**src/rtl/fifo_nibble_reader_pkg.sv**
```systemverilog
// fifo_rd_pkg: shared state encoding, nibble width and slot mapping for the FIFO nibble reader.
package fifo_rd_pkg;
    localparam int NIBBLE_W = 4;
    typedef enum logic [1:0] {FETCH, PULSE, SETTLE, HOLD} state_e;
    function automatic int unsigned slot_of(input int unsigned cnt, input int unsigned nibbles, input bit lsn_first);
        return lsn_first ? cnt : nibbles - 1 - cnt;
    endfunction
endpackage

```
**src/rtl/fifo_nibble_reader_if.sv**
```systemverilog
// fifo_nibble_reader_if: FIFO read side, flush and packed-word valid/ready bundle.
interface fifo_nibble_reader_if
    import fifo_rd_pkg::*;
#(
    parameter int NIBBLES = 2
);
    logic [NIBBLE_W-1:0]         fifo_dout;
    logic                        fifo_empty;
    logic                        fifo_read;
    logic                        flush;
    logic [NIBBLE_W*NIBBLES-1:0] out_data;
    logic                        out_valid;
    logic                        out_ready;
    logic                        busy;
    modport master (
        input  fifo_dout, fifo_empty, flush, out_ready,
        output fifo_read, out_data, out_valid, busy
    );
    modport slave (
        output fifo_dout, fifo_empty, flush, out_ready,
        input  fifo_read, out_data, out_valid, busy
    );
endinterface

```
**src/rtl/fifo_nibble_reader_packer.sv**
```systemverilog
// nibble_packer: word assembly register with per-slot nibble write and clear.
module nibble_packer
    import fifo_rd_pkg::*;
#(
    parameter int NIBBLES = 2,
    parameter int SW      = (NIBBLES > 1) ? $clog2(NIBBLES) : 1
) (
    input  logic                        clk,
    input  logic                        rst,
    input  logic                        clear,
    input  logic                        wr_en,
    input  logic [SW-1:0]               slot,
    input  logic [NIBBLE_W-1:0]         nib,
    output logic [NIBBLE_W*NIBBLES-1:0] data
);
    logic [NIBBLE_W*NIBBLES-1:0] data_q, data_d;
    always_comb begin
        data_d = data_q;
        if (clear)
            data_d = '0;
        else if (wr_en)
            data_d[slot*NIBBLE_W +: NIBBLE_W] = nib;
    end
    always_ff @(posedge clk) begin
        if (rst)
            data_q <= '0;
        else
            data_q <= data_d;
    end
    assign data = data_q;
endmodule

```
**src/rtl/fifo_nibble_reader.sv**
```systemverilog
// fifo_nibble_reader: drains a ripple FIFO nibble by nibble, with a settle gap after each read, into packed words.
module fifo_nibble_reader
    import fifo_rd_pkg::*;
#(
    parameter int NIBBLES       = 2,
    parameter int SETTLE_CYCLES = 2,
    parameter int LSN_FIRST     = 1
) (
    input logic                  clk,
    input logic                  clr,
    fifo_nibble_reader_if.master bus
);
    localparam int NW = (NIBBLES > 1) ? $clog2(NIBBLES) : 1;
    localparam int SW = (SETTLE_CYCLES > 1) ? $clog2(SETTLE_CYCLES) : 1;
    state_e        state_q, state_d;
    logic [NW-1:0] nib_cnt_q, nib_cnt_d;
    logic [SW-1:0] settle_cnt_q, settle_cnt_d;
    logic          fifo_read_q, fifo_read_d;
    logic          out_valid_q, out_valid_d;
    logic          wr_en, clr_pack;
    logic [NW-1:0] slot;
    assign slot = NW'(slot_of(32'(nib_cnt_q), NIBBLES, LSN_FIRST != 0));
    always_comb begin
        state_d      = state_q;
        nib_cnt_d    = nib_cnt_q;
        settle_cnt_d = settle_cnt_q;
        wr_en        = 1'b0;
        clr_pack     = 1'b0;
        case (state_q)
            FETCH: begin
                if (bus.flush) begin
                    nib_cnt_d = '0;
                    clr_pack  = 1'b1;
                end else if (!bus.fifo_empty) begin
                    wr_en   = 1'b1;
                    state_d = PULSE;
                end
            end
            PULSE: begin
                state_d      = SETTLE;
                settle_cnt_d = '0;
            end
            SETTLE: begin
                if (settle_cnt_q == SW'(SETTLE_CYCLES - 1)) begin
                    nib_cnt_d = (nib_cnt_q == NW'(NIBBLES - 1)) ? '0 : nib_cnt_q + NW'(1);
                    state_d   = (nib_cnt_q == NW'(NIBBLES - 1)) ? HOLD : FETCH;
                end else begin
                    settle_cnt_d = settle_cnt_q + SW'(1);
                end
            end
            HOLD: begin
                if (bus.out_ready) begin
                    state_d  = FETCH;
                    clr_pack = 1'b1;
                end
            end
            default: state_d = FETCH;
        endcase
        // strobe and valid are registered copies of the next state's decode
        fifo_read_d = state_d == PULSE;
        out_valid_d = state_d == HOLD;
    end
    always_ff @(posedge clk) begin
        if (clr) begin
            state_q      <= FETCH;
            nib_cnt_q    <= '0;
            settle_cnt_q <= '0;
            fifo_read_q  <= 1'b0;
            out_valid_q  <= 1'b0;
        end else begin
            state_q      <= state_d;
            nib_cnt_q    <= nib_cnt_d;
            settle_cnt_q <= settle_cnt_d;
            fifo_read_q  <= fifo_read_d;
            out_valid_q  <= out_valid_d;
        end
    end
    nibble_packer #(.NIBBLES(NIBBLES), .SW(NW)) u_packer (
        .clk   (clk),
        .rst   (clr),
        .clear (clr_pack),
        .wr_en (wr_en),
        .slot  (slot),
        .nib   (bus.fifo_dout),
        .data  (bus.out_data)
    );
    assign bus.fifo_read = fifo_read_q;
    assign bus.out_valid = out_valid_q;
    assign bus.busy      = (state_q != FETCH) || (nib_cnt_q != '0);
endmodule

```
**src/flat_wrapper.sv**
```systemverilog
// flat-port wrapper written by rule: the top's interface ports become plain ports
module fifo_nibble_reader_flat import fifo_rd_pkg::*;
#(
    parameter int NIBBLES       = 2,
    parameter int SETTLE_CYCLES = 2,
    parameter int LSN_FIRST     = 1
)
  (clk, clr, bus_fifo_dout, bus_fifo_empty, bus_flush, bus_out_ready, bus_fifo_read, bus_out_data, bus_out_valid, bus_busy);
  fifo_nibble_reader_if #(.NIBBLES(NIBBLES)) bus_i ();
  input logic clk;
  input logic clr;
  input wire logic [$bits(bus_i.fifo_dout)-1:0] bus_fifo_dout;
  input wire logic [$bits(bus_i.fifo_empty)-1:0] bus_fifo_empty;
  input wire logic [$bits(bus_i.flush)-1:0] bus_flush;
  input wire logic [$bits(bus_i.out_ready)-1:0] bus_out_ready;
  output wire logic [$bits(bus_i.fifo_read)-1:0] bus_fifo_read;
  output wire logic [$bits(bus_i.out_data)-1:0] bus_out_data;
  output wire logic [$bits(bus_i.out_valid)-1:0] bus_out_valid;
  output wire logic [$bits(bus_i.busy)-1:0] bus_busy;
  assign bus_i.fifo_dout = bus_fifo_dout;
  assign bus_i.fifo_empty = bus_fifo_empty;
  assign bus_i.flush = bus_flush;
  assign bus_i.out_ready = bus_out_ready;
  assign bus_fifo_read = bus_i.fifo_read;
  assign bus_out_data = bus_i.out_data;
  assign bus_out_valid = bus_i.out_valid;
  assign bus_busy = bus_i.busy;
  fifo_nibble_reader #(.NIBBLES(NIBBLES), .SETTLE_CYCLES(SETTLE_CYCLES), .LSN_FIRST(LSN_FIRST)) u_core (.clk(clk), .clr(clr), .bus(bus_i));
endmodule
```
**config.mk**
```make
export PLATFORM = ihp-sg13g2
export DESIGN_NAME = fifo_nibble_reader_flat
export DESIGN_NICKNAME = d
export VERILOG_FILES = /design/src/rtl/fifo_nibble_reader_pkg.sv /design/src/rtl/fifo_nibble_reader_if.sv /design/src/rtl/fifo_nibble_reader_packer.sv /design/src/rtl/fifo_nibble_reader.sv /design/src/flat_wrapper.sv
export SDC_FILE = /design/constraint.sdc
export NUM_CORES = 1
export LEC_CHECK = 0
export ABC_AREA = 1
export BUFFER_PORTS_ARGS = -buffer_cell sg13g2_buf_2
export CORE_AREA = 18 18 81 84
export CTS_CLUSTER_DIAMETER = 30
export CTS_CLUSTER_SIZE = 7
export DETAILED_ROUTE_END_ITERATION = 6
export DIE_AREA = 0 0 99 102
export GPL_TIMING_DRIVEN = 0
export PLACE_DENSITY_LB_ADDON = 0.2
export SYNTH_ARGS = -nofsm -noshare
export SYNTH_HDL_FRONTEND = slang
export SYNTH_SLANG_ARGS = --single-unit
```
**constraint.sdc**
```tcl
create_clock -name clk -period 1.4 [get_ports clk]
set_input_delay 0.07 -clock clk [delete_from_list [all_inputs] [get_ports clk]]
set_output_delay 0.07 -clock clk [all_outputs]
set_load 0.1 [all_outputs]
```
==> impl.org, run 1 <==
** Cells and area
- Relative area change from synthesis to final layout :: 22.7%
- Summing all flip-flop and latch instances after layout gives 686 um^2.
- # fillers :: 278
- Combined area of the multi-input logic cells :: 513 um^2
- Excluding fillers, the count of instances in the completed layout stands at 129.
- 0 antenna diodes ended up in the layout.
- For this run, the post-layout net count is 140.
- In the final layout, the share of cells above drive strength 1 is 20.2%.

** Timing
- Worst relative slew slack :: 89.1%
- Across all setup checks in the final design, the least slack found is 0.377 ns.
- Final setup violation count :: 0
- Setup repair after global routing missed its margin :: false
- Total Neg Setup Slack :: 0 ns
- Max-fanout violation count :: 0
- Derived from the worst setup path, the maximum achievable clock frequency is 977 MHz.
- Fin. Hold Viols :: 0
- Worst Clk Skew :: 0.0107 ns
- Count of final max-slew check failures :: 0
- Minimum period implied by the final worst setup slack :: 1.02 ns
- Transition time of the tightest slew-check pin :: 0.273 ns
- Final critical-path share of the clock period :: 73.1%

** Clock tree
- TritonCTS built the clock tree.
- Buffers from clock root to sink, at most :: 2
- The tree is rooted in a buf_2.
- Clock latency on the worst-skew pair :: 0.18 ns
- Count of buffers added by post-CTS timing repair for setup :: 0
- Number of buffers inserted for hold repair after clock tree synthesis :: 0
- Gates resized during post-CTS repair numbered 0.
- CTS built an H-tree with a depth of 1.
- CTS saw 14 sinks.
- TritonCTS created 3 clock buffers.
- After clock tree synthesis, the clock-pin slew on the worst setup and hold paths is 0.09 ns.

** Floorplan
- During I/O placement, the number of pins put on the boundary was 20.
- Number of placement rows :: 17
- In this run the vertical extent of the chip is 102 um.
- Core area :: 0.00401 mm^2
- Chip width :: 99 um
- For this configuration, the core starts out at a cell density of 32.3%.
- The die covers 0.0101 mm^2.
- Tapcell count :: 0

** Global route
- Metal4 demand-to-capacity share in global routing :: 0%
- Global routing used 5.46% of the available Metal3 tracks.
- Vias in the first global route :: 665
- Global routing used 3.44% of the available tracks across all layers.
- The total overflow left after global routing is 0.
- After global routing, the most crowded layer is Metal2.
- Wire length of the first global-routing pass :: 3.81 mm
- Global Route Metal2 Usage :: 8.60%
- The initial antenna violation count is 0.
- Largest net degree at the start of global routing :: 9

** Place
- # placed instances :: 126
- The congestion estimate from routability-driven global placement came to 0.478.
- Estimated wirelength of the detail-placed design :: 1.83 mm
- Prior to clock tree synthesis, the placed netlist has a worst setup slack of 0.528 ns.
- Buffers on Ports :: 19

** Power
- Leakage Power :: 0.153 uW
- Sum of internal, switching and leakage power :: 807 uW
- Across the VDD grid, the largest voltage drop is 0.00398 V.
- Pwr Density :: 508 mW/mm^2

** Detailed routing
- After detailed routing, the average wire length per cell comes to 16.9 um.
- The final route contains 592 vias.
- After detailed routing, the number of remaining DRC violations is 0.
- TritonRoute pass-1 iters :: 4
- Count of routing violations after the opening detailed-route iteration :: 25
- Number of vias per cell after detailed routing :: 4.59
- Once detail routing completed, the nets flagged for antenna violations numbered 0.
- For this block, the routed nets add up to 2.18 mm of wire.

** Critical path
- In this design, the stage delay of the slowest critical-path cell is 0.26 ns.
- Crit path cell chain :: nor3_1 -> inv_1 -> buf_2
- CP Data Arrival Time :: 0.95 ns
- Kind of end point of the critical path :: output pin
- Critical Setup Path Class :: flip-flop to output pin
- The largest individual stage delay along the critical path comes from the cell nor3_1.
- The critical path contains buffers and inverters numbering 2 combined.
- Type of origin of the critical path :: flip-flop
- Cell type group with the largest total delay on the critical path :: buffers and inverters
- In this run the worst path has a maximum fanout of 7.
- Required time reported for the critical path endpoint :: 1.33 ns

** Yosys
- After synthesis, the netlist uses 12 different library cells.
- Mean post-synth cell area :: 13.8 um^2
- Cells after synthesis :: 94
- Top cell type's share of synthesized area :: 53.0%
- In the post-synthesis netlist, the biggest area contributors are dfrbpq_1 53%, nand2_1 15%, nand3_1 7.7%, inv_1 6.7%, nor2_1 6.2%.
- Fraction of the yosys area taken by sequential cells :: 53.0%
- Number of warnings reported in the yosys synthesis log :: 1
- Counting flops and latches in the post-synthesis netlist gives 14.
- Post-synthesis instance area :: 0.00129 mm^2
- The biggest area contributor in the post-synthesis netlist is dfrbpq_1.

** Run
- Max-cap violations in this run came to 0.

** Worst hold path
- Type of the worst min-delay path :: primary input to flip-flop

** Status
- The run finished with clean final reports.
[state kept, by name, summed over array words and instances, names as in the netlist]
signal                count
u_core.bus.out_valid      1
u_core.settle_cnt_q       1
u_core.u_packer.data      8
u_core.nib_cnt_q          1
u_core.bus.fifo_read      1
u_core.state_q            2
[cell usage after synthesis]
library cell	n
a21oi_1	2
dfrbpq_1	14
inv_1	16
nand2_1	26
nand2b_1	3
nand3_1	11
nor2_1	11
nor2_2	3
nor2b_1	5
nor2b_2	1
nor3_1	1
tiehi	1
[final timing paths]
| path | startpoint | end | slack (ns) | cells after the start |
|---|---|---|---|---|
| setup / recovery | u_core.state_q[0] | bus_busy | 0.38 | 3 |
| hold / removal | clr | u_core.settle_cnt_q | 0.01 | 2 |
| hold reg to reg | u_core.u_packer.data[2] | u_core.u_packer.data[2] | 0.32 | 2 |
| setup reg to reg | u_core.state_q[1] | u_core.state_q[0] | 0.51 | 6 |
[per-stage QoR]
stage / hold WS, ns / utilization, % / area [um^2]
floorplan: 0.126 / - / 1390
global placement: 0.217 / 38.9 / 1560
detailed placement: 0.217 / 38.9 / 1560
CTS: 0.0107 / 39.6 / 1590
global route: 0.000603 / 39.6 / 1590
finish: 0.0145 / 39.6 / 1590
[final cells by class]
| type | count | area share [%] |
|---|---|---|
| inverters | 16 | 5.49 |
| flip-flops and latches | 14 | 43.2 |
| multi-input cells | 63 | 32.3 |
| tie cells | 14 | 6.40 |
| repair buffers | 19 | 10.9 |
| clock buffers | 3 | 1.71 |
[placed cells by master (no fill, tap or decap), drive strengths merged]
master | Yosys | layout
nor2 | 14 | 14
dfrbpq | 14 | 14
buf | 0 | 22
tiehi | 1 | 14
a21oi | 2 | 2
nand3 | 11 | 11
nand2 | 26 | 26
inv | 16 | 16
nor2b | 6 | 6
nand2b | 3 | 3
nor3 | 1 | 1
[kinds of logic (layout without fill, tap and decap cells)]
family / Yosys count / count (layout) / share of synthesized area, %
AND/OR/NAND/NOR: 61 / 61 / 38.3
buffers and inverters: 16 / 38 / 6.73
flip-flops: 14 / 14 / 53.0
AO/OA/AOI/OAI: 2 / 2 / 1.40
other: 1 / 14 / 0.561
[power breakdown]
group / switching, uW / internal, uW
combinational: 86.6 / 32.3
clock: 81.6 / 43.4
sequential: 8.04 / 555
[metal layers]
metal | vias up | routed length (um) | share of wire (%)
Metal4 | 0 | 16 | 0.73
Metal1 | 349 | - | -
Metal5 | - | 0 | 0
Metal3 | 4 | 979 | 45
Metal2 | 239 | 1180 | 54
Note: power is estimated with default switching activity, not from simulation.
==> run 2: changes to the inputs <==
==> constraint.sdc (replaced) <==
create_clock -name clk -period 1.06 [get_ports clk]
set_input_delay 0.053 -clock clk [delete_from_list [all_inputs] [get_ports clk]]
set_output_delay 0.053 -clock clk [all_outputs]
set_load 0.1 [all_outputs]
==> run 2 against run 1 <==
Sequential power increased by 32%. Non-clock buffer count is 1 higher. Clock-buffer cell count unchanged. Clock power increased by 32%. Sequential share of layout area shrank 0.63 points. Cell count rose by 0.78%. Setup slack lost 0.22 ns. Cell area grew 1.5%. Register-to-register slack worse by 0.36 ns. Routed wire length grew 0.14%. Core utilization increased by 0.59 points. Critical path type unchanged. Largest cell class unchanged. Highest routed layer unchanged.
==> impl.org, run 2 (synthesis gave the netlist of run 1 again) <==
** Status
- Result of the run :: finished clean

** Place
- Buffers on Ports :: 19 (unchanged)
- The half-perimeter wire length after detailed placement came to 1.83 mm (unchanged).
- Last weighted congestion value of the routability-driven placer :: 0.478 (unchanged)
- Setup slack at placement :: 0.188 ns (-0.340 ns)
- The placed standard-cell area came to 0.00156 mm^2 (unchanged).

** Floorplan
- Chip width :: 99 um (unchanged)
- The tap cell count came to 0 (unchanged).
- The row count was 17 (unchanged).
- Initial core utilization :: 32.3% (unchanged)
- Die height :: 102 um (unchanged)
- The floorplan die area was 0.0101 mm^2 (unchanged).
- Core area :: 0.00401 mm^2 (unchanged)
- Total I/O pin count :: 20 (unchanged)

** Timing
- The sum of negative setup slack came to 0 ns (unchanged).
- The max-slew violation count is 0 (unchanged).
- Final worst slack :: 0.154 ns (-0.223 ns)
- Setup repair after global routing left no endpoint under its margin.
- The smallest clock period supported by the final layout is computed as 0.906 ns.
- Fin. Hold Viols :: 0 (unchanged)
- Maximum frequency from static timing analysis :: 1100 MHz
- Worst hold margin :: 0.116 ns (+0.102 ns)
- Final setup violation count :: 0 (unchanged)
- The clock tree skew after final layout is 0.0106 ns (-0.0000652 ns).
- The number of max-fanout violations in the final report came to 0 (unchanged).
- The max-slew headroom at the worst pin is 91.4% (+2.3 points).
- Transition time of the tightest slew-check pin :: 0.215 ns (-0.0575 ns)
- Final critical-path share of the clock period :: 85.5%

** Detailed routing
- Metal4 routed wirelength :: 7 um (-56%)
- Wirelength per Cell :: 16.8 um (-0.63%)
- TritonRoute pass-1 iters :: 4 (unchanged)
- Number of vias per cell after detailed routing :: 4.56 (-0.60%)
- The routed wire length was 2.18 mm (+0.14%).
- Drt drc :: 0 (unchanged)
- Count of routing violations after the opening detailed-route iteration :: 26 (+4.0%)
- Post-route Metal2 wirelength :: 1.20 mm (+1.2%)
- The total via count after detailed routing was 593 (+0.17%).
- The length of routed Metal3 wiring came to 978 um (-0.10%).
- Count of nets left with antenna violations after detail routing :: 0 (unchanged)

** Global route
- Largest net degree at the start of global routing :: 9 (unchanged)
- The first-pass GRT wire length was 3.80 mm (-0.18%).
- Metal3 demand-to-capacity share in global routing :: 5.43% (-0.037 points)
- The total global routing overflow is 0 (unchanged).
- Busiest grt layer :: Metal2
- The via count of the first global-routing pass was 665 (unchanged).
- The initial antenna violation count came to 0 (unchanged).
- Metal4 demand-to-capacity share in global routing :: 0% (unchanged)
- All-Layer GR Usage :: 3.43% (-0.010 points)
- Global Route Metal2 Usage :: 8.60% (unchanged)

** Cells and area
- Antenna fix cells :: 0 (unchanged)
- Flip-flop count of the largest register, all copies and words added :: 8 (unchanged)
- Relative to the synthesized area, the layout overhead comes to 24.5%.
- Area of all placed cells without fillers :: 0.00161 mm^2 (+1.5%)
- Leading cell type in the layout, fill and taps excluded :: nand2_1
- The fraction of layout cells with a size suffix above 1 was 20.8% (+0.61 points).
- Post-layout net count :: 141 (+0.71%)
- Leaving out fill and tap cells, the most frequent cells in the layout are 26 x nand2_1, 22 x buf_2, 16 x inv_1, 14 x dfrbpq_1, 14 x tiehi.

** Clock tree
- Number of clock buffers inserted by TritonCTS :: 3 (unchanged)
- Buffers from clock root to sink, at most :: 2 (unchanged)
- Number of sinks handled by clock tree synthesis :: 14 (unchanged)
- The clock insertion delay at the later pin of the skew report was 0.18 ns (about the same).
- The number of levels the H-tree was split into was 1 (unchanged).
- TritonCTS built the clock tree.
- The CTS clock-pin slew for the worst setup and hold paths is 0.09 ns (about the same).
- Count of buffers added by post-CTS timing repair for setup :: 0 (unchanged)
- Clock root buffer :: buf_2

** Power
- Worst VDD drop :: 0.00533 V (+34%)
- Leakage Power :: 0.152 uW (-0.44%)
- Pwr Density :: 664 mW/mm^2 (+31%)

** Critical path
- The maximum fanout along the worst path is 7 (unchanged).
- STA classifies the critical path startpoint as a flip-flop.
- Worst Setup SP :: u_core.state_q[0]
- The startpoint identified for the worst register-to-register timing path is u_core.state_q[1].
- Depth of the worst register-to-register path :: 6 (unchanged)
- Required time reported for the critical path endpoint :: 1.01 ns (-0.32 ns)
- Register-to-register path setup slack :: 0.15 ns (-0.36 ns)
- The most critical setup path has its endpoint at bus_busy.
- The endpoint identified for the worst register-to-register timing path is u_core.state_q[0].
- Kind of end point of the critical path :: output pin
- Critical Setup Path Class :: flip-flop to output pin
- CP Data Arrival Time :: 0.85 ns (-0.10 ns)

** Worst hold path
- The path class of the tightest hold or removal check is primary input to flip-flop.

** Run
- Total of max-cap violations :: 0 (unchanged)
run 2: cell types whose count changed in the layout (fill, tap and decap cells not counted), sizes merged:
cell,before,now
dlygate4sd3,0,1
run 2: how the worst min path moves through the flow:
stage / start / endpoint / slack [ns] / cells past startpoint
2_1_floorplan: clr / u_core.settle_cnt_q / 0.11 / 1
3_3_place_gp: clr / u_core.settle_cnt_q / 0.20 / 2
3_5_place_dp: clr / u_core.settle_cnt_q / 0.20 / 2
4_1_cts: bus_fifo_dout[3] / u_core.u_packer.data[7] / 0.11 / 4
5_1_grt: bus_fifo_dout[2] / u_core.u_packer.data[6] / 0.12 / 4
6_report: bus_fifo_dout[0] / u_core.u_packer.data[4] / 0.12 / 4
run 2: cell type report:
class                           instances  area [um^2]
Inverter                               16         87.1
Multi-Input combinational cell         63          521
Sequential cell                        14          686
Clock buffer                            3         27.2
Fill cell                             275         2400
Tie cell                               14          102
Timing Repair Buffer                   20          189
run 2: what timing repair did:
item	4_1_cts	5_1_grt
hold buffers	1	0
endpoints found under the setup margin	0	1
endpoints found under the hold margin	1	0
gates resized for setup	0	1
run 2: report_power, final:
part | switching, uW | internal [uW] | total, uW
registers | 11.4 | 733 | 745
logic | 115 | 45.5 | 160
clock network | 108 | 57.3 | 165
total | 234 | 836 | 1070
run 2: stage by stage:
step           total power (uW)  utilization, %  instances
2_1_floorplan               880               -        107
3_3_place_gp                918            38.9        126
3_5_place_dp                920            38.9        126
4_1_cts                    1080            40.0        130
5_1_grt                    1120            40.2        130
6_report                   1070            40.2        130
run 2: critical path: stages (launching register included):
cell	delay (ns)
dfrbpq_1	0.25
nor3_2	0.18
inv_1	0.06
buf_2	0.19
run 2: routing by layer:
metal	vias to the layer above	share of wire (%)
Metal5	-	0
Metal3	2	45
Metal2	240	55
Metal4	0	0.32
Metal1	351	-
==> run 3: changes to the inputs <==
--- a/config.mk
+++ b/config.mk
@@ -13,7 +13,7 @@
 export DETAILED_ROUTE_END_ITERATION = 6
 export DIE_AREA = 0 0 99 102
 export GPL_TIMING_DRIVEN = 0
-export PLACE_DENSITY_LB_ADDON = 0.2
+export PLACE_DENSITY = 0.57
 export SYNTH_ARGS = -nofsm -noshare
 export SYNTH_HDL_FRONTEND = slang
 export SYNTH_SLANG_ARGS = --single-unit
==> run 3 against run 2 <==
Clock power hardly changed. Critical path depth stayed put. Cell area stayed put. Clock skew is 0.0046 ns lower. Via count is 1.3% higher. Combinational power hardly changed. Power hardly changed. Non-clock buffer count stayed put. Global-route usage is 0.073 points higher. Die area stayed put. Clock-buffer cell count stayed put.
==> impl.org, run 3 (synthesis gave the netlist of run 1 again) <==
** Critical path
- Worst reg2reg startpoint :: u_core.state_q[1]
- STA classifies the critical path startpoint as a flip-flop.
- The largest incremental delay on the critical path is 0.26 ns (about the same).
- Worst Setup SP :: u_core.state_q[0]
- Crit path buf inv count :: 2 (unchanged)
- Among all stages on the critical path, the largest delay is contributed by dfrbpq_1.
- Cell type group with the largest total delay on the critical path :: buffers and inverters
- Critical Setup Path Class :: flip-flop to output pin
- The data arrival time of the critical path is 0.88 ns (+0.03 ns).
- The critical path goes through nor3_2 -> inv_1 -> buf_2.
- The endpoint required time on the critical path came to 1.01 ns (about the same).
- The maximum fanout along the worst path came to 7 (unchanged).
- Kind of end point of the critical path :: output pin

** Detailed routing
- The post-detailed-route DRC marker count came to 0 (unchanged).
- The routed via count divided by cell count was 4.62 (+1.3%).
- The length of routed Metal3 wiring was 1.10 mm (+13%).
- Count of nets left with antenna violations after detail routing :: 0 (unchanged)
- Wire length reported by the detailed router :: 2.24 mm (+2.7%)
- Post-route Metal2 wirelength :: 1.13 mm (-6.0%)
- TritonRoute pass-1 iters :: 2 (-2)
- The total via count after detailed routing was 601 (+1.3%).
- Wirelength per Cell :: 17.2 um (+2.7%)
- Highest metal layer with signal wires :: Metal4
- The Metal4 wirelength from detailed routing came to 13 um (+86%).
- The number of DRC markers in iteration 0 was 32 (+23%).

** Clock tree
- The number of buffers inserted during clock tree synthesis is 3 (unchanged).
- The deepest clock path buffer count is 2 (unchanged).
- The root buffer cell chosen for the clock tree is buf_2.
- Number of sinks handled by clock tree synthesis :: 14 (unchanged)
- The CTS clock-pin slew for the worst setup and hold paths came to 0.08 ns (about the same).
- TritonCTS clock tree :: built
- Clock latency on the worst-skew pair :: 0.18 ns (about the same)
- The number of levels the H-tree was split into is 1 (unchanged).

** Global route
- The maximum number of pins on one net before global-route repair came to 9 (unchanged).
- Number of antenna violations at the first check in global routing :: 0 (unchanged)
- Vias in the first global route :: 679 (+2.1%)
- The global-route usage over all layers was 3.50% (+0.073 points).
- Overall overflow remaining after global route :: 0 (unchanged)
- The first-pass GRT wire length came to 3.89 mm (+2.3%).

** Timing
- Total Neg Setup Slack :: 0 ns (unchanged)
- The shortest period the worst path allows came to 0.936 ns (+0.0297 ns).
- Count of final max-slew check failures :: 0 (unchanged)
- Maximum frequency from static timing analysis :: 1070 MHz (-3.2%)
- Setup repair after global routing left no endpoint under its margin.
- Transition time of the tightest slew-check pin :: 0.217 ns (+0.00137 ns)
- Final setup violation count :: 0 (unchanged)
- Fin. Hold Viols :: 0 (unchanged)
- The final critical-path share of the clock period is 88.3% (+2.8 points).
- The number of max-fanout violations in the final report came to 0 (unchanged).
- Worst Clk Skew :: 0.00604 ns (-0.00457 ns)
- Worst relative slew slack :: 91.4% (about the same)

** Cells and area
- Ratio of cells with drive above 1 in the final layout :: 20.8% (unchanged)
- The library cell used most frequently in the layout, excluding fill and tap cells, is nand2_1.
- Flip-flop count of the largest register, all copies and words added :: 8 (unchanged)
- Highest-count cells in the layout ignoring fill and taps :: 26 x nand2_1, 22 x buf_2, 16 x inv_1, 14 x dfrbpq_1, 14 x tiehi
- Post-layout net count :: 141 (unchanged)
- # fillers :: 291 (+5.8%)
- The core utilization of the finished layout came to 40.2% (unchanged).
- Relative area change from synthesis to final layout :: 24.5% (unchanged)
- The count of inserted antenna diode cells is 0 (unchanged).

** Floorplan
- The tap cell count came to 0 (unchanged).
- The die outline height came to 102 um (unchanged).
- The starting utilization of the core area came to 32.3% (unchanged).
- The floorplan die area was 0.0101 mm^2 (unchanged).
- The core box area was 0.00401 mm^2 (unchanged).
- The die extent in x was 99 um (unchanged).
- Total I/O pin count :: 20 (unchanged)
- Number of placement rows :: 17 (unchanged)

** Power
- The leakage power summed over all cells is 0.149 uW (-2.1%).
- The worst supply voltage drop on vdd is 0.00622 V (+17%).
- The total power per unit cell area came to 664 mW/mm^2 (about the same).

** Worst hold path
- The worst hold path begins at bus_fifo_dout[2].
- The tightest min-delay check is of the primary input to flip-flop type.

** Status
- The flow ran to the end, and the final reports show no timing, DRC or antenna violations.

** Place
- Estimated wirelength of the detail-placed design :: 1.84 mm (+1.0%)
- Last weighted congestion value of the routability-driven placer :: 0.470 (-1.7%)
- Buffers on Ports :: 19 (unchanged)

** Run
- Total of max-cap violations :: 0 (unchanged)
## run 3: metal layers
| layer | vias up | track usage (%) |
|---|---|---|
| Metal1 | 352 | - |
| Metal5 | - | 0 |
| Metal4 | 0 | 0 |
| Metal2 | 245 | 8.27 |
| Metal3 | 4 | 5.95 |
## run 3: worst register-to-register path, stage by stage, from the launching register on
cell and delay, ns:
dfrbpq_1 0.27, inv_1 0.08, nor2_1 0.15, nand3_1 0.10
nand2_1 0.05, nand2_1 0.09, nand2b_1 0.06
## run 3: final timing paths
| kind | end | slack [ns] | cells past startpoint |
|---|---|---|---|
| setup / recovery | bus_busy | 0.12 | 3 |
| hold / removal | u_core.u_packer.data[6] | 0.11 | 4 |
| setup reg to reg | u_core.state_q[0] | 0.15 | 6 |
| hold reg to reg | u_core.u_packer.data[1] | 0.32 | 2 |
## run 3: timing repair
item | in CTS | in global routing
hold buffers | 1 | 0
resized for setup | 0 | 1
endpoints found under the setup margin | 0 | 1
endpoints found under the hold margin | 1 | 0
setup buffers | 0 | 0
## run 3: metrics by stage
step,setup slack [ns],total power [uW],cell area [um^2],std cells,hold WS (ns)
2_1_floorplan,0.228,880,1390,107,0.109
3_3_place_gp,0.202,918,1560,126,0.200
3_5_place_dp,0.189,919,1560,126,0.202
4_1_cts,0.00391,1080,1600,130,0.107
5_1_grt,0.0400,1120,1610,130,0.105
6_report,0.124,1070,1610,130,0.112
## run 3: where the power goes
group	switching [uW]	internal [uW]
clock network	106	57.2
logic	116	45.5
registers	11.2	734
## run 3: area by class of cell
class,count,area (um^2),area share [%]
multi-input combinational,63,521,32.3
tie,14,102,6.31
clock buffer,3,27.2,1.69
inverter,16,87.1,5.41
sequential,14,686,42.6
timing repair buffer,20,189,11.7
